The PDK used here is IHP SG13G2 with a modified .lib file: the timing, capacitance and power values were changed, while the .lef, .gds and wire RC files are unchanged. All results below are for the modified .lib, and differ from what the original PDK gives.

**src/rtl/dmem_pkg.sv**
```systemverilog
// Shared definitions for the data-RAM arbiter: dump FSM state encoding and default widths.
package dmem_pkg;

  localparam int unsigned NB_DATA_DEF = 32;
  localparam int unsigned NB_ADDR_DEF = 8;

  typedef enum logic [2:0] {
    ST_IDLE  = 3'd0,
    ST_ARM   = 3'd1,
    ST_FETCH = 3'd2,
    ST_SEND  = 3'd3,
    ST_DONE  = 3'd4
  } dmem_state_e;

endpackage

```
**src/rtl/dmem_arbiter.sv**
```systemverilog
// Arbitrates the single-port data RAM between the pipeline MEM stage and a dump
// sequencer that streams words 0..DUMP_WORDS-1 to the debug unit over valid/ready.
module dmem_arbiter
  import dmem_pkg::*;
#(
  parameter int unsigned NB_DATA    = NB_DATA_DEF,
  parameter int unsigned NB_ADDR    = NB_ADDR_DEF,
  parameter int unsigned DUMP_WORDS = 256
) (
  input  logic               clk,
  input  logic               i_rst_n,
  input  logic               i_mem_re,
  input  logic               i_mem_we,
  input  logic [NB_ADDR-1:0] i_mem_addr,
  input  logic [NB_DATA-1:0] i_mem_wdata,
  output logic [NB_DATA-1:0] o_mem_rdata,
  output logic               o_pipe_stall,
  input  logic               i_dump_start,
  input  logic               i_dump_abort,
  output logic               o_dump_busy,
  output logic               o_dump_valid,
  input  logic               i_dump_ready,
  output logic [NB_DATA-1:0] o_dump_data,
  output logic [NB_ADDR-1:0] o_dump_addr,
  output logic               o_dump_done,
  output logic               o_ram_we,
  output logic [NB_ADDR-1:0] o_ram_addr,
  output logic [NB_DATA-1:0] o_ram_wdata,
  input  logic [NB_DATA-1:0] i_ram_rdata
);

  localparam logic [NB_ADDR-1:0] LAST_ADDR = NB_ADDR'(DUMP_WORDS - 1);

  dmem_state_e        state_q, state_d;
  logic [NB_ADDR-1:0] cnt_q, cnt_d;
  logic [NB_ADDR-1:0] dump_addr_q, dump_addr_d;
  logic [NB_DATA-1:0] dump_data_q, dump_data_d;
  logic               dump_owns;

  always_comb begin
    state_d     = state_q;
    cnt_d       = cnt_q;
    dump_addr_d = dump_addr_q;
    dump_data_d = dump_data_q;
    unique case (state_q)
      ST_IDLE: begin
        if (i_dump_start) begin
          state_d = ST_ARM;
          cnt_d   = '0;
        end
      end
      ST_ARM: begin
        state_d = i_dump_abort ? ST_IDLE : ST_FETCH;
      end
      ST_FETCH: begin
        dump_data_d = i_ram_rdata;
        dump_addr_d = cnt_q;
        state_d     = i_dump_abort ? ST_IDLE : ST_SEND;
      end
      ST_SEND: begin
        // Abort takes priority over a handshake in the same cycle.
        if (i_dump_abort) begin
          state_d = ST_IDLE;
        end else if (i_dump_ready) begin
          if (cnt_q == LAST_ADDR) begin
            state_d = ST_DONE;
          end else begin
            cnt_d   = cnt_q + NB_ADDR'(1);
            state_d = ST_FETCH;
          end
        end
      end
      ST_DONE: begin
        state_d = ST_IDLE;
      end
      default: begin
        state_d = ST_IDLE;
      end
    endcase
  end

  always_ff @(posedge clk or negedge i_rst_n) begin
    if (!i_rst_n) begin
      state_q     <= ST_IDLE;
      cnt_q       <= '0;
      dump_addr_q <= '0;
      dump_data_q <= '0;
    end else begin
      state_q     <= state_d;
      cnt_q       <= cnt_d;
      dump_addr_q <= dump_addr_d;
      dump_data_q <= dump_data_d;
    end
  end

  // ARM still belongs to the pipeline so an access issued alongside the start completes.
  assign dump_owns = (state_q == ST_FETCH) || (state_q == ST_SEND) || (state_q == ST_DONE);

  assign o_ram_we     = i_mem_we & ~dump_owns;
  assign o_ram_addr   = dump_owns ? cnt_q : i_mem_addr;
  assign o_ram_wdata  = dump_owns ? '0 : i_mem_wdata;
  assign o_mem_rdata  = i_ram_rdata;
  assign o_pipe_stall = dump_owns & (i_mem_re | i_mem_we);

  assign o_dump_busy  = (state_q == ST_ARM) || (state_q == ST_FETCH) || (state_q == ST_SEND);
  assign o_dump_valid = (state_q == ST_SEND);
  assign o_dump_done  = (state_q == ST_DONE);
  assign o_dump_data  = dump_data_q;
  assign o_dump_addr  = dump_addr_q;

endmodule

```
**config.mk**
```make
export PLATFORM = ihp-sg13g2
export DESIGN_NAME = dmem_arbiter
export DESIGN_NICKNAME = d
export VERILOG_FILES = /design/src/rtl/dmem_pkg.sv /design/src/rtl/dmem_arbiter.sv
export SDC_FILE = /design/constraint.sdc
export NUM_CORES = 1
export LEC_CHECK = 0
export BUFFER_PORTS_ARGS = -buffer_cell sg13g2_buf_2
export CORE_AREA = 20 20 158 161
export DETAILED_ROUTE_END_ITERATION = 10
export DIE_AREA = 0 0 178 181
export LIB_FILES = /design/modified/sg13g2_stdcell_typ_1p20V_25C.lib
export PLACE_DENSITY = 0.59
export REMOVE_ABC_BUFFERS = 1
export SLEW_MARGIN = 20
export SYNTH_ARGS = -nofsm -noshare
export SYNTH_HDL_FRONTEND = slang
export SYNTH_SLANG_ARGS = --single-unit
```
**constraint.sdc**
```tcl
create_clock -name clk -period 2.6 [get_ports clk]
set_input_delay 0.52 -clock clk [delete_from_list [all_inputs] [get_ports clk]]
set_output_delay 0.52 -clock clk [all_outputs]
set_load 0.02 [all_outputs]
```
**ihp-sg13g2_excerpts/config.mk**
```make
# Some lines of ihp-sg13g2/config.mk
# The design's config.mk overrides what is set with ?=.
export DONT_USE_CELLS += \
sg13g2_lgcp_1 \
sg13g2_sighold \
sg13g2_slgcp_1 \
sg13g2_dfrbp_2
export MIN_ROUTING_LAYER    ?= Metal2
export MAX_ROUTING_LAYER    ?= Metal5
```
**ihp-sg13g2_excerpts/tech.lef**
```lef
# Some lines of ihp-sg13g2/lef/sg13g2_tech.lef
LAYER Metal1
  TYPE ROUTING ;
  DIRECTION HORIZONTAL ;
  PITCH 0.42 ;
  WIDTH 0.16 ;
END Metal1
LAYER Metal2
  TYPE ROUTING ;
  DIRECTION VERTICAL ;
  PITCH 0.48 ;
  WIDTH 0.20 ;
END Metal2
LAYER Metal3
  TYPE ROUTING ;
  DIRECTION HORIZONTAL ;
  PITCH 0.42 ;
  WIDTH 0.20 ;
END Metal3
LAYER Metal4
  TYPE ROUTING ;
  DIRECTION VERTICAL ;
  PITCH 0.48 ;
  WIDTH 0.20 ;
END Metal4
LAYER Metal5
  TYPE ROUTING ;
  DIRECTION HORIZONTAL ;
  PITCH 0.42 ;
  WIDTH 0.20 ;
END Metal5
# Some lines of ihp-sg13g2/lef/sg13g2_stdcell.lef
SITE CoreSite
  CLASS CORE ;
  SIZE 0.48 BY 3.78 ;
END CoreSite
```
**ihp-sg13g2_excerpts/setRC.tcl**
```tcl
# Some lines of ihp-sg13g2/setRC.tcl
# kohm/um and pF/um, for estimates until the routed wires are extracted.
set_layer_rc -layer Metal2 -resistance 2.53519E-03 -capacitance 1.69121E-04
set_layer_rc -layer Metal3 -resistance 1.54329E-03 -capacitance 1.82832E-04
set_layer_rc -layer Metal4 -resistance 6.31424E-04 -capacitance 1.66454E-04
set_layer_rc -layer Metal5 -resistance 6.84051E-04 -capacitance 8.57431E-05
set_wire_rc -signal -resistance 2.07259E-03 -capacitance 1.73072E-04
set_wire_rc -clock -resistance 2.48603E-03 -capacitance 1.44812E-04
```
**ihp-sg13g2_excerpts/modified/cells.lib**
```liberty
/* Modified .lib (not the original IHP SG13G2 values) */
/* Excerpt of the modified library that the flow read. Cells: for some kinds of gate, the type with
   the most total area after synthesis of run 1. Some cells of the worst setup path after layout of
   run 1 are included. Delay tables are given for some arcs of that path, cut to the rows and
   columns near its slews and loads. Further tables are examples, with their first few index points
   only. Everything else is left out. */
/* /design/modified/sg13g2_stdcell_typ_1p20V_25C.lib (modified) */
library (sg13g2_stdcell_typ_1p20V_25C) {
  delay_model : table_lookup;
  capacitive_load_unit (1,pf);
  leakage_power_unit : "1pW";
  time_unit : "1ns";
  voltage_unit : "1V";
  nom_voltage : 1.2;
  power_lut_template (POWER_7x7ds1) {
    variable_1 : input_transition_time;
    variable_2 : total_output_net_capacitance;
  }
  lu_table_template (TIMING_DELAY_7x7ds1) {
    variable_1 : input_net_transition;
    variable_2 : total_output_net_capacitance;
  }
  power_lut_template (passive_POWER_7x1ds1) {
    variable_1 : input_transition_time;
  }
  cell (sg13g2_a21oi_1) {
    area : 9.072;
    pin (Y) {
      direction : "output";
      function : "!((A1*A2)+B1)";
      timing () {
        related_pin : "A2";
        timing_sense : negative_unate;
        timing_type : combinational;
        cell_rise (TIMING_DELAY_7x7ds1) {
          index_1 ("0.0186, 0.0966, 0.174");
          index_2 ("0.0234, 0.039, 0.0648");
          values ( \
            "0.167806, 0.249118, 0.383589", \
            "0.197673, 0.279112, 0.413537", \
            "0.222728, 0.304951, 0.439528" \
          );
        }
      }
    }
    pin (A1) {
      direction : "input";
      capacitance : 0.00304406;
    }
    pin (A2) {
      direction : "input";
      capacitance : 0.00307998;
    }
    pin (B1) {
      direction : "input";
      capacitance : 0.00290707;
    }
  }
  cell (sg13g2_a22oi_1) {
    area : 10.8486;
    cell_leakage_power : 113.869;
    pin (Y) {
      direction : "output";
      function : "!((A1*A2)+(B1*B2))";
    }
    pin (A1) {
      direction : "input";
      capacitance : 0.00313465;
    }
    pin (A2) {
      direction : "input";
      capacitance : 0.00312665;
    }
    pin (B1) {
      direction : "input";
      capacitance : 0.00306825;
    }
    pin (B2) {
      direction : "input";
      capacitance : 0.00304554;
    }
  }
  cell (sg13g2_and2_1) {
    area : 9.072;
    cell_leakage_power : 127.977;
    pin (X) {
      direction : "output";
      function : "(A*B)";
      timing () {
        related_pin : "B";
        timing_sense : positive_unate;
        timing_type : combinational;
        cell_rise (TIMING_DELAY_7x7ds1) {
          index_1 ("0.0966, 0.174");
          index_2 ("0.001, 0.0234");
          values ( \
            "0.110942, 0.186841", \
            "0.133917, 0.211122" \
          );
        }
      }
      internal_power () {
        related_pin : "B";
        rise_power (POWER_7x7ds1) {
          index_1 ("0.0186, 0.0966");
          index_2 ("0.001, 0.0234, 0.039");
          values ( \
            "0.0104891, 0.0110293, 0.0110325", \
            "0.0101582, 0.0106418, 0.0107711" \
          );
        }
      }
    }
    pin (A) {
      direction : "input";
      capacitance : 0.00254256;
    }
    pin (B) {
      direction : "input";
      capacitance : 0.00253612;
    }
  }
  cell (sg13g2_buf_1) {
    area : 7.2576;
    cell_leakage_power : 138.999;
    pin (X) {
      direction : "output";
      function : "A";
      timing () {
        related_pin : "A";
        timing_sense : positive_unate;
        timing_type : combinational;
        cell_rise (TIMING_DELAY_7x7ds1) {
          index_1 ("0.0966, 0.174, 0.3294");
          index_2 ("0.0234, 0.039, 0.0648");
          values ( \
            "0.144751, 0.187089, 0.256749", \
            "0.165656, 0.207913, 0.277691", \
            "0.196623, 0.2388, 0.308263" \
          );
        }
      }
    }
    pin (A) {
      direction : "input";
      capacitance : 0.00181071;
    }
  }
  cell (sg13g2_dfrbpq_1) {
    area : 48.9888;
    cell_leakage_power : 525.831;
    pin (Q) {
      direction : "output";
      function : "IQ";
      timing () {
        related_pin : "CLK";
        timing_sense : non_unate;
        timing_type : rising_edge;
        cell_rise (TIMING_DELAY_7x7ds1) {
          index_1 ("0.0186, 0.0966, 0.174");
          index_2 ("0.001, 0.0234, 0.039");
          values ( \
            "0.148496, 0.210478, 0.251628", \
            "0.184189, 0.246717, 0.287977", \
            "0.208574, 0.270987, 0.312237" \
          );
        }
      }
    }
    pin (CLK) {
      direction : "input";
      capacitance : 0.00221574;
      internal_power () {
        rise_power (passive_POWER_7x1ds1) {
          index_1 ("0.0186, 0.0966, 0.174");
          values ( \
            "0.015576, 0.0150313, 0.0150685" \
          );
        }
      }
    }
    pin (D) {
      direction : "input";
      capacitance : 0.0011357;
    }
    pin (RESET_B) {
      direction : "input";
      capacitance : 0.00406933;
    }
    ff (IQ,IQN) {
      clear : "RESET_B'";
      clocked_on : "CLK";
      next_state : "D";
    }
  }
  cell (sg13g2_inv_1) {
    area : 5.4432;
    cell_leakage_power : 42.2121;
    pin (Y) {
      direction : "output";
      function : "!(A)";
      timing () {
        related_pin : "A";
        timing_sense : negative_unate;
        timing_type : combinational;
        cell_rise (TIMING_DELAY_7x7ds1) {
          index_1 ("0.0186, 0.0966");
          index_2 ("0.001, 0.0234");
          values ( \
            "0.01748, 0.0721624", \
            "0.0338584, 0.108272" \
          );
        }
      }
    }
    pin (A) {
      direction : "input";
      capacitance : 0.00272408;
    }
  }
  cell (sg13g2_mux2_1) {
    area : 18.144;
    cell_leakage_power : 307.924;
    pin (X) {
      direction : "output";
      function : "(!S*A0)+(S*A1)";
      timing () {
        related_pin : "A0";
        timing_sense : positive_unate;
        timing_type : combinational;
        cell_rise (TIMING_DELAY_7x7ds1) {
          index_1 ("0.0186, 0.0966, 0.174");
          index_2 ("0.001, 0.0234");
          values ( \
            "0.0692086, 0.131073", \
            "0.100319, 0.162475", \
            "0.121489, 0.184428" \
          );
        }
      }
      internal_power () {
        related_pin : "S";
        rise_power (POWER_7x7ds1) {
          index_1 ("0.0186, 0.0966");
          index_2 ("0.001, 0.0234, 0.039");
          values ( \
            "0.00807833, 0.00841706, 0.00844153", \
            "0.00799703, 0.00831859, 0.00837057" \
          );
        }
      }
    }
    pin (A0) {
      direction : "input";
      capacitance : 0.00233566;
    }
    pin (A1) {
      direction : "input";
      capacitance : 0.00242307;
    }
    pin (S) {
      direction : "input";
      capacitance : 0.00424226;
    }
  }
  cell (sg13g2_nand2_1) {
    area : 7.2576;
    cell_leakage_power : 101.557;
    pin (Y) {
      direction : "output";
      function : "!(A*B)";
      timing () {
        related_pin : "A";
        timing_sense : negative_unate;
        timing_type : combinational;
        cell_rise (TIMING_DELAY_7x7ds1) {
          index_1 ("0.0186, 0.0966, 0.174");
          index_2 ("0.001, 0.0234, 0.039");
          values ( \
            "0.0274888, 0.105101, 0.157416", \
            "0.0528838, 0.156711, 0.210892", \
            "0.065557, 0.197603, 0.258255" \
          );
        }
      }
    }
    pin (A) {
      direction : "input";
      capacitance : 0.00222217;
    }
    pin (B) {
      direction : "input";
      capacitance : 0.00229315;
    }
  }
  cell (sg13g2_nor2_1) {
    area : 7.2576;
    cell_leakage_power : 82.9235;
    pin (Y) {
      direction : "output";
      function : "!(A+B)";
      timing () {
        related_pin : "A";
        timing_sense : negative_unate;
        timing_type : combinational;
        cell_fall (TIMING_DELAY_7x7ds1) {
          index_1 ("0.0186, 0.0966, 0.174");
          index_2 ("0.001, 0.0234, 0.039");
          values ( \
            "0.0243926, 0.0743597, 0.107919", \
            "0.0498936, 0.11955, 0.155611", \
            "0.0645175, 0.153886, 0.195989" \
          );
        }
      }
    }
    pin (A) {
      direction : "input";
      capacitance : 0.00218929;
    }
    pin (B) {
      direction : "input";
      capacitance : 0.00210172;
    }
  }
  cell (sg13g2_o21ai_1) {
    area : 9.072;
    cell_leakage_power : 105.111;
    pin (Y) {
      direction : "output";
      function : "!((A1+A2)*B1)";
      timing () {
        related_pin : "A1";
        timing_sense : negative_unate;
        timing_type : combinational;
        cell_rise (TIMING_DELAY_7x7ds1) {
          index_1 ("0.0186, 0.0966, 0.174");
          index_2 ("0.001, 0.0234, 0.039");
          values ( \
            "0.0641678, 0.214682, 0.317745", \
            "0.0915344, 0.245791, 0.349125", \
            "0.109329, 0.272414, 0.376127" \
          );
        }
      }
    }
    pin (A1) {
      direction : "input";
      capacitance : 0.00337155;
    }
    pin (A2) {
      direction : "input";
      capacitance : 0.0033406;
    }
    pin (B1) {
      direction : "input";
      capacitance : 0.00320963;
    }
  }
}
```
Results with the modified .lib:
After elaboration in Yosys (flattened, before gate mapping)
Cells that the tools add are included.

Flip-flop bits (word level): 51. Bits of input ports: 79. Output and inout bits: 117. Logic and storage cells: 41.

Add/sub/neg operators: 1. Equality and inequality tests: 10. Multiplexer cells: 14. Bitwise gates (word level): 4. Reductions and logical operators: 8.

Operators with widths (number): $mux 8 (5); $mux 32 (1); $pmux 8 s2 (1); $mux 3 (4); $pmux 3 s4 (1); $add 8x1->8 const B (1); $eq 8x8->1 const B (1); $eq 3x2->1 const B (2); $ne 2x2->1 const B (3); $reduce_and 5->1 (1); $logic_or 1x1->1 (4); $mux 2 (2); $eq 3x1->1 const B (1); $eq 3x3->1 const B (1); $logic_not 3->1 (1); $ne 3x2->1 const B (1); $and 1x1->1 (2); $ne 2x1->1 const B (1); $reduce_and 2->1 (1); $reduce_bool 2->1 (1); $not 1->1 (1); $or 1x1->1 (1).

Longest topological paths before layout
Gate-level depths: netlist of run 1.

Word-level depth: 5. Mapped depth: 6. Gate-level depth less buffers: 4.

Least setup slack after synthesis of run 1
No wires, ideal clock.

Path kind: flip-flop to output port. Start point: register state_q[1]. End point: output port o_ram_addr[0]. Data arrival time: 761 ps. Required time: 2080 ps. Setup slack: 1319 ps. Stages on the path, launching flop included: 5. Buffers on the path: 1. Path through: dfrbpq_1 nor2_1 a21oi_1 buf_1 o21ai_1.

Cells in the longest elaborated chain, start to end: 4. Elaborated cells on any way between the ends: 6. Those cells by class: eq/ne: 3; mux: 1; reduce/logical: 2.

RTL lines: start, declared (RTL line dmem_arbiter.sv:34) `dmem_state_e state_q, state_d;`; start signal, assigned (RTL line dmem_arbiter.sv:89) `state_q <= state_d;`; $eq 3x2->1 (RTL line dmem_arbiter.sv:97) `assign dump_owns = (state_q == ST_FETCH) || (state_q == ST_SEND) || (state_q == ST_DONE);`; $logic_or 1x1->1 (RTL line dmem_arbiter.sv:97); $logic_or 1x1->1 * (RTL line dmem_arbiter.sv:97); $mux 8 * (RTL line dmem_arbiter.sv:100) `assign o_ram_addr = dump_owns ? cnt_q : i_mem_addr;`; end, declared (RTL line dmem_arbiter.sv:27) `output logic [NB_ADDR-1:0] o_ram_addr,`.

Every way passes the cells marked *; elsewhere a longest branch is shown, timed or not.

Worst setup path after layout of run 1
Start point: register state_q[1]. End point: output port o_ram_wdata[16].

Cells in the longest elaborated chain, start to end: 4. Elaborated cells on any way between the ends: 6. Those cells by class: eq/ne: 3; mux: 1; reduce/logical: 2.

RTL lines: $eq 3x2->1 (RTL line dmem_arbiter.sv:97); $logic_or 1x1->1 (RTL line dmem_arbiter.sv:97); $logic_or 1x1->1 * (RTL line dmem_arbiter.sv:97); $mux 32 * (RTL line dmem_arbiter.sv:101) `assign o_ram_wdata = dump_owns ? '0 : i_mem_wdata;`; end, declared (RTL line dmem_arbiter.sv:28) `output logic [NB_DATA-1:0] o_ram_wdata,`.

Marked as above.

Use of the excerpt's cells after synthesis of run 1
Instances and area: dfrbpq_1 (number 51, total area 2498.4 sq um); mux2_1 (number 39, total area 707.6 sq um); and2_1 (number 37, total area 335.7 sq um); buf_1 (number 43, total area 312.1 sq um); o21ai_1 (number 12, total area 108.9 sq um); nand2_1 (number 11, total area 79.8 sq um); nor2_1 (number 11, total area 79.8 sq um); a22oi_1 (number 6, total area 65.1 sq um); inv_1 (number 11, total area 59.9 sq um); a21oi_1 (number 6, total area 54.4 sq um); types not in the excerpt (16) (number 32, total area 373.8 sq um); total (number 259, total area 4675.5 sq um).

Worst setup path after layout of run 1, arc by arc
Extracted parasitics: loads include the wires, and delays are computed at the effective capacitance, not at the whole load.

Path kind: flip-flop to output port. Clock arrival at the launching flip-flop: 0.2135 ns.

Arc by arc: dfrbpq_1 (arc CLK->Q, transitions rise->rise, wire delay to the input 0.0000 ns, input slew 0.0430 ns, fanout 6, output load 0.0199 pF, arc delay 0.2119 ns, arrival at the output 0.4254 ns); nor2_1 (arc A->Y, transitions rise->fall, wire delay to the input 0.0002 ns, input slew 0.0836 ns, fanout 5, output load 0.0188 pF, arc delay 0.0980 ns, arrival at the output 0.5236 ns); a21oi_1 (arc A2->Y, transitions fall->rise, wire delay to the input 0.0002 ns, input slew 0.0764 ns, fanout 8, output load 0.0282 pF, arc delay 0.2148 ns, arrival at the output 0.7385 ns); buf_1 (arc A->X, transitions rise->rise, wire delay to the input 0.0003 ns, input slew 0.2267 ns, fanout 7, output load 0.0306 pF, arc delay 0.1956 ns, arrival at the output 0.9344 ns); buf_1 (arc A->X, transitions rise->rise, wire delay to the input 0.0002 ns, input slew 0.1276 ns, fanout 8, output load 0.0295 pF, arc delay 0.1695 ns, arrival at the output 1.1041 ns); buf_1 (arc A->X, transitions rise->rise, wire delay to the input 0.0002 ns, input slew 0.1225 ns, fanout 8, output load 0.0315 pF, arc delay 0.1736 ns, arrival at the output 1.2780 ns); and2_1 (arc B->X, transitions rise->rise, wire delay to the input 0.0003 ns, input slew 0.1305 ns, fanout 1, output load 0.0072 pF, arc delay 0.1422 ns, arrival at the output 1.4205 ns); buf_2 (arc A->X, transitions rise->rise, wire delay to the input 0.0001 ns, input slew 0.0472 ns, fanout 1, output load 0.0258 pF, arc delay 0.1044 ns, arrival at the output 1.5250 ns).

Data arrival time: 1.5255 ns. Required time: 2.0800 ns. Setup slack: 0.5545 ns.

Results with the modified .lib:
==> results of run 1 <==
layer usage:
layer	up-vias	global-route usage
Metal5	-	0
Metal2	995	0.116
Metal1	1250	-
Metal3	16	0.0986
Metal4	0	0
cells in the mapped netlist (2+ instances only):
library cell     count  area, sq um
sg13g2_nor3_1        2         18.1
sg13g2_inv_1        11         59.9
sg13g2_a22oi_1       6         65.1
sg13g2_dfrbpq_1     51         2500
sg13g2_nand2b_1      2         18.1
sg13g2_mux2_1       39          708
sg13g2_a221oi_1      3         43.5
sg13g2_nand3_1       8         72.6
sg13g2_nor2_1       11         79.8
sg13g2_nand2_1      11         79.8
sg13g2_nor2b_1       2         18.1
sg13g2_a21oi_1       6         54.4
sg13g2_o21ai_1      12          109
sg13g2_buf_1        43          312
sg13g2_and2_1       37          336
sg13g2_nand3b_1      3         38.1
sg13g2_nand4_1       3         32.7
metrics by stage:
stage | power (mW) | utilization
floorplan | 3.26 | -
global placement | 3.85 | 0.333
detailed placement | 3.86 | 0.333
CTS | 4.17 | 0.343
global route | 4.32 | 0.343
finish | 4.12 | 0.343
state kept, by name, indices dropped and copies added (netlist names):
register,count
o_dump_data,32
state_q,3
o_dump_addr,8
cnt_q,8
cell type report:
cell class                 count  area (sq um)  share of cell area
timing repair buffer         217          1930               0.300
clock buffer                  14           176              0.0274
inverter                      11          59.9             0.00932
sequential                    51          2500               0.389
multi-input combinational    151          1760               0.274
power groups by stage:
stage | logic [mW] | clock network (mW) | registers [mW]
after floorplan | 0.747 | 0 | 2.51
after detailed placement | 1.49 | 0 | 2.37
after global placement | 1.49 | 0 | 2.36
after CTS | 1.50 | 0.315 | 2.36
final | 1.46 | 0.301 | 2.35
after global routing | 1.59 | 0.346 | 2.38
kinds of logic (layout without fill, tap and decap cells):
group / count (synthesis) / in the layout / share of synthesized area
muxes: 40 / 40 / 0.156
and+or+nand+nor: 83 / 83 / 0.159
DFF: 51 / 51 / 0.534
AOI/OAI and AO/OA: 28 / 28 / 0.0613
buffers and inverters: 57 / 242 / 0.0896
how the worst max path moves through the flow:
stage | from | depth (start not counted) | slack (ps) | endpoint
CTS | state_q[0] | 7 | 540 | o_ram_wdata[16]
global placement | state_q[1] | 7 | 920 | o_ram_wdata[15]
finish | state_q[1] | 7 | 550 | o_ram_wdata[16]
detailed placement | state_q[1] | 7 | 790 | o_ram_wdata[16]
floorplan | state_q[1] | 4 | 720 | o_ram_addr[0]
global route | state_q[0] | 7 | 390 | o_ram_wdata[16]
==> Implementation_results.wiki, run 1 <==
{| class="wikitable"
! Metric !! Value
|-
| Hold endpoint || o_dump_data[16]
|-
| Prevailing post-synth register cell || sg13g2_dfrbpq_1
|-
| Number of unique standard cell types used by synthesis || 26
|-
| Area growth from synthesis to layout || 37.3%
|-
| Setup repair after global routing missed its margin || false
|-
| Summed negative setup slack over all endpoints || 0 ps
|-
| Post-layout minimum cycle time || 2050 ps
|-
| Top cell family by delay on the critical path || buffers and inverters
|-
| Final estimated routing congestion in global placement || 0.627
|-
| Maximum number of pins on one net before global-route repair || 9
|-
| Biggest fanout along the worst timing path || 8
|-
| Logic pwr share || 0.355
|-
| Clock slew seen by the registers of the worst setup and hold paths || 40 ps
|-
| Wire length of the first global-routing pass || 18,800 microns
|-
| Final hold vios || 0
|-
| Clock network fraction of design power || 0.073
|-
| Summed area of non-filler cells in the final layout || 0.00642 sq mm
|-
| Slowest cell on crit path || sg13g2_dfrbpq_1
|-
| Result of the run || finished, final reports clean
|-
| Class of the tightest hold or removal check || reg2reg
|-
| Share of final-layout standard cells stronger than drive strength 1 || 0.480
|-
| Crit end category || primary output
|-
| Metal4 layer wire length in the routed design || 62 microns
|-
| Proportion of power drawn by flip-flops and latches || 0.571
|-
| Post CTS Setup Buffer Count || 0
|-
| TAP cells || 0
|-
| Number of sinks handled by clock tree synthesis || 51
|-
| Max Buffers Root-to-Sink || 2
|-
| CTS Root Buffer Type || sg13g2_buf_4
|-
| Critical path class || reg2out
|-
| Most common cell after layout, fill and taps aside || sg13g2_buf_2
|-
| Routed Metal2 length || 6380 microns
|-
| Effective utilization at floorplan || 0.249
|-
| Worst endpoint required time || 2080 ps
|-
| Longest individual stage delay on the worst path || 210 ps
|-
| Count of max-cap constraint violations || 0
|-
| Uppermost metal layer occupied by signal nets || Metal4
|-
| Max Clock Freq || 0.489 GHz
|-
| Initial antenna violation count || 0
|-
| Core Region || 0.0187 sq mm
|-
| Count of filler cells inserted in the layout || 1,229
|-
| Setup slack, reg-to-reg || 1180 ps
|-
| Total of flip-flops plus latches after synthesis || 51
|-
| Num rows || 36
|-
| First drt pass iteration count || 4
|-
| Worst path cell trace || nor2_1 > a21oi_1 > buf_1 > buf_1 > buf_1 > and2_1 > buf_2
|-
| Combined area of all synthesized cells || 0.00468 sq mm
|-
| Via count of the first global-routing pass || 2,533
|-
| Net switching fraction of the power || 0.261
|-
| Final wirelength || 13,400 microns
|-
| Die boundary height || 181 microns
|-
| Worst max-slew margin expressed relative to the limit || 0.818
|-
| Cts-stage hold buffer count || 0
|-
| Total internal power || 3.04 mW
|-
| Die ar. || 0.0322 sq mm
|-
| Category of the worst setup path launch point || register
|-
| Origin of the critical flop-to-flop path || cnt_q[0]
|-
| Final Hold Slack || 290 ps
|-
| CTS Buf Count || 9
|-
| Iter 0 DRT Violations || 57
|-
| Yosys warns || 1
|-
| Standard cell area after detailed placement || 0.00625 sq mm
|-
| Maximum clock skew at final layout || 2.11 ps
|-
| Cell count after synthesis || 259
|-
| Floorplan die width || 178 microns
|-
| R2R cell count || 4
|-
| Peak supply drop || 3.65 mV
|-
| Commonest non-fill, non-tap cells in the layout || sg13g2_buf_2 (200), sg13g2_dfrbpq_1 (51), sg13g2_mux2_1 (39)
|-
| Min-delay src || o_dump_data[16]
|-
| Power density normalized to cell area || 641 mW/mm^2
|-
| Destination of the worst register-to-register timing path || cnt_q[7]
|-
| H-Tree Depth || 3
|-
| Final critical-path share of the clock period || 0.787
|-
| Pin slew with the least headroom to its limit || 457 ps
|-
| Part of the Yosys area used for sequential elements || 0.534
|-
| Total net switching power || 1.07 mW
|-
| Antenna violation net count after detailed routing || 0
|-
| DRC violation count after routing || 0
|-
| Clock latency on the worst-skew pair || 220 ps
|-
| Metal3 layer wire length in the routed design || 6920 microns
|-
| Total Routing Usage GR || 0.0534
|-
| Pins Over Slew Limit || 0
|-
| Total global routing overflow || 0
|-
| Antenna diode count || 0
|-
| Setup ws final || 555 ps
|-
| Depth of the worst hold-timing path || 1
|-
| Count of buffer and inverter cells on the critical path || 4
|-
| Final standard cell count with taps included and fillers excluded || 444
|-
| Wire per inst || 30.1 microns
|-
| TritonCTS clock tree || built
|-
| Post-DP HPWL || 11,500 microns
|-
| Total number of vias || 2,261
|-
| Placed Cells || 430
|-
| Number of endpoints failing setup at the final stage || 0
|-
| Boundary Pins || 196
|-
| Number of gates given a new drive strength after cts || 0
|-
| Number of max-fanout violations in the final report || 0
|-
| Worst Setup Slack post-DPL || 787 ps
|-
| Number of vias per cell || 5.09
|-
| Post-synthesis area per instance || 18.1 sq um
|-
| Final net count || 520
|-
| Data arrival, critical path || 1530 ps
|-
| Number of port buffers || 195
|-
| Total leakage power || 1100 nW
|-
| Critical path's most frequent cell || sg13g2_buf_1
|}
Note: power is estimated with default switching activity, not from simulation.
==> inputs of run 2 (changes only) <==
PLACE_DENSITY = 0.61   (was 0.59)
clock period = 1.6 ns   (was 2.6 ns; I/O delays follow)
Results with the modified .lib:
==> run 2 against run 1 <==
Die area did not move. Worst setup slack lost 460 ps. Core utilization is 0.17 points higher. Final cell count increased by 0.68%. Via count up 2.1%. Sequential share of layout area is 0.20 points lower. Critical path depth shrank 1. Largest cell class unchanged. Hold slack got worse by 3.4 ps. Global-route usage is essentially flat. Sequential power rose by 62%. Clock skew is 5.8 ps higher. Register-to-register slack got worse by 840 ps.
==> Implementation_results.wiki, run 2 (same netlist as run 1, synthesis figures left out) <==
{| class="wikitable"
! Metric !! Value
|-
| Worst path cell trace || nor2_1 > a21oi_2 > buf_2 > buf_1 > and2_1 > buf_2 (was nor2_1 > a21oi_1 > buf_1 > buf_1 > buf_1 > and2_1 > buf_2)
|-
| Final hold vios || 0 (unchanged)
|-
| Critical path class || reg2out (unchanged)
|-
| Number of sinks handled by clock tree synthesis || 51 (unchanged)
|-
| Flip-flop count of the largest register after layout || 32 (unchanged)
|-
| Crit end category || primary output (unchanged)
|-
| Data arrival, critical path || 1190 ps (was 1530 ps)
|-
| Routing usage on Metal4 || 0 (unchanged)
|-
| Clock latency on the worst-skew pair || 210 ps (was 220 ps)
|-
| Number of vias per cell || 5.17 (was 5.09)
|-
| Cts-stage hold buffer count || 0 (unchanged)
|-
| Boundary Pins || 196 (unchanged)
|-
| CTS Root Buffer Type || sg13g2_buf_4 (unchanged)
|-
| Antenna violation net count after detailed routing || 0 (unchanged)
|-
| Wire length of the first global-routing pass || 18,700 microns (was 18,800 microns)
|-
| Most common cell after layout, fill and taps aside || sg13g2_buf_2 (unchanged)
|-
| Peak supply drop || 9.30 mV (was 3.65 mV)
|-
| Post-layout minimum cycle time || 1510 ps
|-
| Count of max-cap constraint violations || 0 (unchanged)
|-
| CTS Buf Count || 9 (unchanged)
|-
| Die boundary height || 181 microns (unchanged)
|-
| Effective utilization at floorplan || 0.249 (unchanged)
|-
| Total Routing Usage GR || 0.0533 (was 0.0534)
|-
| Via count of the first global-routing pass || 2,486 (was 2,533)
|-
| H-Tree Depth || 3 (unchanged)
|-
| Setup repair after global routing missed its margin || false (unchanged)
|-
| Critical path's most frequent cell || sg13g2_buf_2 (was sg13g2_buf_1)
|-
| Clock slew seen by the registers of the worst setup and hold paths || 50 ps (was 40 ps)
|-
| Pins Over Slew Limit || 0 (unchanged)
|-
| Total net switching power || 1.76 mW (was 1.07 mW)
|-
| Final critical-path share of the clock period || 0.941
|-
| Category of the worst setup path launch point || register (unchanged)
|-
| Slowest cell on crit path || sg13g2_dfrbpq_1 (unchanged)
|-
| Post CTS Setup Buffer Count || 0 (unchanged)
|-
| Number of endpoints failing setup at the final stage || 0 (unchanged)
|-
| Initial antenna violation count || 0 (unchanged)
|-
| Result of the run || finished, final reports clean (unchanged)
|-
| Clock network fraction of design power || 0.073 (about the same)
|-
| Depth of the worst hold-timing path || 2 (was 1)
|-
| Min-delay src || i_ram_rdata[11] (was o_dump_data[16])
|-
| Num rows || 36 (unchanged)
|-
| Number of max-fanout violations in the final report || 0 (unchanged)
|-
| Worst endpoint required time || 1280 ps (was 2080 ps)
|-
| Wire per inst || 29.9 microns (was 30.1 microns)
|-
| Die ar. || 0.0322 sq mm (unchanged)
|-
| Final wirelength || 13,400 microns (about the same)
|-
| Proportion of power drawn by flip-flops and latches || 0.568 (was 0.571)
|-
| Design Power || 6.71 mW (was 4.12 mW)
|-
| Maximum number of pins on one net before global-route repair || 9 (unchanged)
|-
| TritonCTS clock tree || built (unchanged)
|-
| R2R cell count || 5 (was 4)
|-
| Post-DP HPWL || 11,500 microns (about the same)
|-
| Global route hottest layer || Metal2 (unchanged)
|-
| Biggest fanout along the worst timing path || 8 (unchanged)
|-
| Final net count || 523 (was 520)
|-
| Util after Layout || 0.344 (was 0.343)
|-
| Max Clock Freq || 0.664 GHz
|-
| Origin of the critical flop-to-flop path || state_q[1] (was cnt_q[0])
|-
| TAP cells || 0 (unchanged)
|-
| Crit path launch || state_q[1] (unchanged)
|-
| Net switching fraction of the power || 0.262 (was 0.261)
|-
| Power density normalized to cell area || 1040 mW/mm^2 (was 641 mW/mm^2)
|-
| Pin slew with the least headroom to its limit || 329 ps (was 457 ps)
|-
| Total leakage power || 1110 nW (was 1100 nW)
|-
| Summed area of non-filler cells in the final layout || 0.00645 sq mm (was 0.00642 sq mm)
|-
| Floorplan die width || 178 microns (unchanged)
|-
| Maximum clock skew at final layout || 7.94 ps (was 2.11 ps)
|-
| Total global routing overflow || 0 (unchanged)
|-
| Total internal power || 4.96 mW (was 3.04 mW)
|-
| Iter 0 DRT Violations || 138 (was 57)
|-
| Share of final-layout standard cells stronger than drive strength 1 || 0.485 (was 0.480)
|-
| Max Buffers Root-to-Sink || 2 (unchanged)
|-
| Standard cell area after detailed placement || 0.00627 sq mm (was 0.00625 sq mm)
|-
| First drt pass iteration count || 4 (unchanged)
|-
| Longest individual stage delay on the worst path || 210 ps (about the same)
|-
| Number of gates given a new drive strength after cts || 0 (unchanged)
|-
| Total number of vias || 2,309 (was 2,261)
|-
| GR Layer Usage Metal2 || 0.118 (was 0.116)
|-
| Antenna diode count || 0 (unchanged)
|-
| Number of port buffers || 195 (unchanged)
|-
| Class of the tightest hold or removal check || in2reg (was reg2reg)
|-
| DRC violation count after routing || 0 (unchanged)
|-
| Final estimated routing congestion in global placement || 0.643 (was 0.627)
|-
| Worst max-slew margin expressed relative to the limit || 0.869 (was 0.818)
|-
| Metal3 Track Usage GR || 0.0969 (was 0.0986)
|-
| Area growth from synthesis to layout || 38.0% (was 37.3%)
|-
| Core Region || 0.0187 sq mm (unchanged)
|-
| Logic pwr share || 0.359 (was 0.355)
|-
| Commonest non-fill, non-tap cells in the layout || sg13g2_buf_2 (203), sg13g2_dfrbpq_1 (51), sg13g2_mux2_1 (39) (was sg13g2_buf_2 (200), sg13g2_dfrbpq_1 (51), sg13g2_mux2_1 (39))
|}
[run 2: cell count changes in the layout (fill, tap and decap cells not counted)]
| cell | before | now |
|---|---|---|
| sg13g2_a21oi_1 | 6 | 5 |
| sg13g2_a21oi_2 | 0 | 1 |
| sg13g2_buf_2 | 200 | 203 |
[run 2: worst paths after layout]
kind | slack, ps | end
min in group asynchronous | 330 | o_dump_data[3]
setup reg to reg | 340 | o_dump_data[14]
setup / recovery | 90 | o_ram_wdata[7]
hold reg to reg | 290 | o_dump_addr[4]
max in group asynchronous | 830 | o_dump_addr[6]
hold / removal | 290 | o_dump_data[11]
[run 2: cell type report]
class,instances,area [sq um]
Clock buffer,14,176
Fill cell,1210,12300
Inverter,11,59.9
Multi-Input combinational cell,151,1760
Sequential cell,51,2500
Timing Repair Buffer,220,1960
[run 2: worst max-delay path: cells and delay by family (launching register included)]
kind | cells | cell delay (ps)
buffers and inverters | 3 | 340
and+or+nand+nor | 2 | 310
AOI/OAI and AO/OA | 1 | 110
DFF | 1 | 210
[run 2: power groups by stage]
stage	Combinational, mW	Clock (mW)	Sequential (mW)
4_1_cts	2.45	0.512	3.82
6_report	2.41	0.489	3.81
3_5_place_dp	2.43	0	3.86
3_3_place_gp	2.42	0	3.84
2_1_floorplan	1.21	0	4.08
5_1_grt	2.60	0.553	3.87
[run 2: through the flow]
stage / hold WS, ps / TNS (ps) / std cells / setup WS, ps
after CTS: 273 / 0 / 447 / 24.2
after floorplan: 270 / -8590 / 213 / -176
after detailed placement: 283 / 0 / 433 / 287
after global placement: 281 / 0 / 433 / 350
final: 287 / 0 / 447 / 94.7
after global routing: 257 / 0 / 447 / 2.92
[run 2: layer usage]
layer   wire length (microns)  share of wire
Metal2                   6410           0.48
Metal3                   6880           0.51
Metal4                     82         0.0061
Metal5                      0              0
==> inputs of run 3 (changes only) <==
CORE_AREA = 20 20 131 134   (was 20 20 158 161)
DIE_AREA = 0 0 151 154   (was 0 0 178 181)
PLACE_DENSITY = 0.84   (was 0.61)
Results with the modified .lib:
==> run 3 against run 2 <==
Die area shrank 28%. Routed wire length shrank 3.5%. Clock power shrank 3%. Sequential power is essentially flat. Core utilization grew 19 points. Maximum frequency grew 1.2%. Non-clock buffer count grew 2. Final cell count grew 0.45%. Sequential share of layout area shrank 0.11 points. Register-to-register slack is essentially flat.
==> Implementation_results.wiki, run 3 (same netlist as run 1, synthesis figures left out) <==
{| class="wikitable"
! Metric !! Value
|-
| Slowest cell on crit path || sg13g2_dfrbpq_1 (unchanged)
|-
| Number of stages on the worst setup path || 6 (unchanged)
|-
| Antenna diode count || 0 (unchanged)
|-
| Final hold vios || 0 (unchanged)
|-
| Share of final-layout standard cells stronger than drive strength 1 || 0.486 (was 0.485)
|-
| Longest individual stage delay on the worst path || 220 ps (was 210 ps)
|-
| Top cell family by delay on the critical path || buffers and inverters (unchanged)
|-
| Crit path launch || state_q[0] (was state_q[1])
|-
| Die boundary height || 154 microns (was 181 microns)
|-
| Final wirelength || 12,900 microns (was 13,400 microns)
|-
| Count of max-cap constraint violations || 0 (unchanged)
|-
| Max Buffers Root-to-Sink || 2 (unchanged)
|-
| Worst max-slew margin expressed relative to the limit || 0.881 (was 0.869)
|-
| Post-layout minimum cycle time || 1490 ps (was 1510 ps)
|-
| Num rows || 29 (was 36)
|-
| Power density normalized to cell area || 1040 mW/mm^2 (about the same)
|-
| Wire length of the first global-routing pass || 18,300 microns (was 18,700 microns)
|-
| First drt pass iteration count || 4 (unchanged)
|-
| Flip-flop count of the largest register after layout || 32 (unchanged)
|-
| Final estimated routing congestion in global placement || 0.646 (was 0.643)
|-
| Summed area of non-filler cells in the final layout || 0.00647 sq mm (was 0.00645 sq mm)
|-
| Critical path's most frequent cell || sg13g2_buf_1 (was sg13g2_buf_2)
|-
| Initial antenna violation count || 0 (unchanged)
|-
| R2R cell count || 4 (was 5)
|-
| Pin slew with the least headroom to its limit || 298 ps (was 329 ps)
|-
| DRC violation count after routing || 0 (unchanged)
|-
| Data arrival, critical path || 1170 ps (was 1190 ps)
|-
| Crit end category || primary output (unchanged)
|-
| Clock slew seen by the registers of the worst setup and hold paths || 40 ps (was 50 ps)
|-
| Area growth from synthesis to layout || 38.4% (was 38.0%)
|-
| Pins Over Slew Limit || 0 (unchanged)
|-
| Iter 0 DRT Violations || 78 (was 138)
|-
| Destination of the worst register-to-register timing path || cnt_q[2] (was o_dump_data[14])
|-
| TritonCTS clock tree || built (unchanged)
|-
| Number of max-fanout violations in the final report || 0 (unchanged)
|-
| Metal3 layer wire length in the routed design || 6780 microns (was 6880 microns)
|-
| Routed Metal2 length || 5900 microns (was 6410 microns)
|-
| Effective utilization at floorplan || 0.386 (was 0.249)
|-
| CTS Root Buffer Type || sg13g2_buf_4 (unchanged)
|-
| Worst path cell trace || nor2_2 > a21oi_2 > buf_1 > buf_1 > and2_1 > buf_2 (was nor2_1 > a21oi_2 > buf_2 > buf_1 > and2_1 > buf_2)
|-
| CTS Buf Count || 9 (unchanged)
|-
| Number of port buffers || 195 (unchanged)
|-
| Category of the worst setup path launch point || register (unchanged)
|-
| Boundary Pins || 196 (unchanged)
|-
| Setup slack, reg-to-reg || 330 ps (was 340 ps)
|-
| Total leakage power || 531 nW (was 1110 nW)
|-
| Total global routing overflow || 0 (unchanged)
|-
| Total number of vias || 2,349 (was 2,309)
|-
| Critical path class || reg2out (unchanged)
|-
| Maximum number of pins on one net before global-route repair || 9 (unchanged)
|-
| Worst setup path end || o_ram_wdata[17] (was o_ram_wdata[7])
|-
| Most common cell after layout, fill and taps aside || sg13g2_buf_2 (unchanged)
|-
| Antenna violation net count after detailed routing || 0 (unchanged)
|-
| Peak supply drop || 12.4 mV (was 9.30 mV)
|-
| Number of vias per cell || 5.23 (was 5.17)
|-
| Class of the tightest hold or removal check || in2reg (unchanged)
|-
| Core Region || 0.0121 sq mm (was 0.0187 sq mm)
|-
| Origin of the critical flop-to-flop path || cnt_q[0] (was state_q[1])
|-
| Commonest non-fill, non-tap cells in the layout || sg13g2_buf_2 (203), sg13g2_dfrbpq_1 (51), sg13g2_mux2_1 (39) (unchanged)
|-
| Count of buffer and inverter cells on the critical path || 3 (unchanged)
|-
| Post-DP HPWL || 11,100 microns (was 11,500 microns)
|-
| Total Routing Usage GR || 0.0718 (was 0.0533)
|-
| Die ar. || 0.0233 sq mm (was 0.0322 sq mm)
|-
| Max Clock Freq || 0.672 GHz (was 0.664 GHz)
|-
| Result of the run || finished, final reports clean (unchanged)
|-
| Maximum clock skew at final layout || 2.20 ps (was 7.94 ps)
|-
| Floorplan die width || 151 microns (was 178 microns)
|-
| H-Tree Depth || 3 (unchanged)
|-
| Number of endpoints failing setup at the final stage || 0 (unchanged)
|-
| Metal4 layer wire length in the routed design || 223 microns (was 82 microns)
|-
| Number of sinks handled by clock tree synthesis || 51 (unchanged)
|-
| Final critical-path share of the clock period || 0.930 (was 0.941)
|-
| Biggest fanout along the worst timing path || 8 (unchanged)
|-
| Worst endpoint required time || 1280 ps (about the same)
|-
| Final net count || 525 (was 523)
|-
| TAP cells || 0 (unchanged)
|-
| Setup repair after global routing missed its margin || false (unchanged)
|-
| Summed negative setup slack over all endpoints || 0 ps (unchanged)
|-
| Wire per inst || 28.7 microns (was 29.9 microns)
|-
| Via count of the first global-routing pass || 2,446 (was 2,486)
|-
| Clock latency on the worst-skew pair || 210 ps (about the same)
|-
| Standard cell area after detailed placement || 0.00629 sq mm (was 0.00627 sq mm)
|}
## run 3: changes by cell type in the layout (fill, tap and decap cells not counted), sizes merged
cell,before,now
buf,234,236
## run 3: layer usage
metal   GRT usage  vias up  part of all wire
Metal1          -     1259                 -
Metal2      0.161     1047              0.46
Metal3      0.129       43              0.53
Metal4          0        0             0.017
Metal5          0        -                 0
## run 3: worst reg2reg max path, stage delays in order, from the launching register on
cell	delay [ps]
sg13g2_dfrbpq_1	240
sg13g2_and4_2	270
sg13g2_nand4_1	310
sg13g2_a21o_2	240
sg13g2_o21ai_1	90
## run 3: metrics by stage
stage	utilization	setup WS (ps)	hold WS, ps	power [mW]	cells
CTS	0.534	8.07	278	6.75	449
finish	0.535	113	287	6.71	449
floorplan	-	-176	270	5.29	213
global route	0.535	24.7	271	7.00	449
detailed placement	0.519	253	282	6.27	435
global placement	0.519	352	281	6.21	435
## run 3: worst min-delay path by stage
stage	slack (ps)	endpoint	depth (start not counted)	start
3_5_place_dp	280	o_dump_data[4]	1	o_dump_data[4]
2_1_floorplan	270	state_q[0]	1	state_q[2]
4_1_cts	280	o_dump_data[20]	2	i_ram_rdata[20]
6_report	290	o_dump_data[20]	2	i_ram_rdata[20]
3_3_place_gp	280	o_dump_data[18]	1	o_dump_data[18]
5_1_grt	270	o_dump_data[1]	2	i_ram_rdata[1]
## run 3: where the power goes
| part | internal, mW | total [mW] | switching (mW) |
|---|---|---|---|
| logic | 1.12 | 2.42 | 1.30 |
| clock network | 0.245 | 0.473 | 0.228 |
| registers | 3.60 | 3.81 | 0.213 |
## run 3: what timing repair did
action / in CTS / in global routing
setup buffers: 0 / 0
hold buffers: 0 / 0
setup endpoints to repair: 0 / 27
resized for setup: 0 / 2
## run 3: layout make-up
class,count,area [sq um]
flip-flops and latches,51,2500
fillers,674,5630
repair buffers,222,1970
clock buffers,14,176
multi-input cells,151,1770
inverters,11,59.9
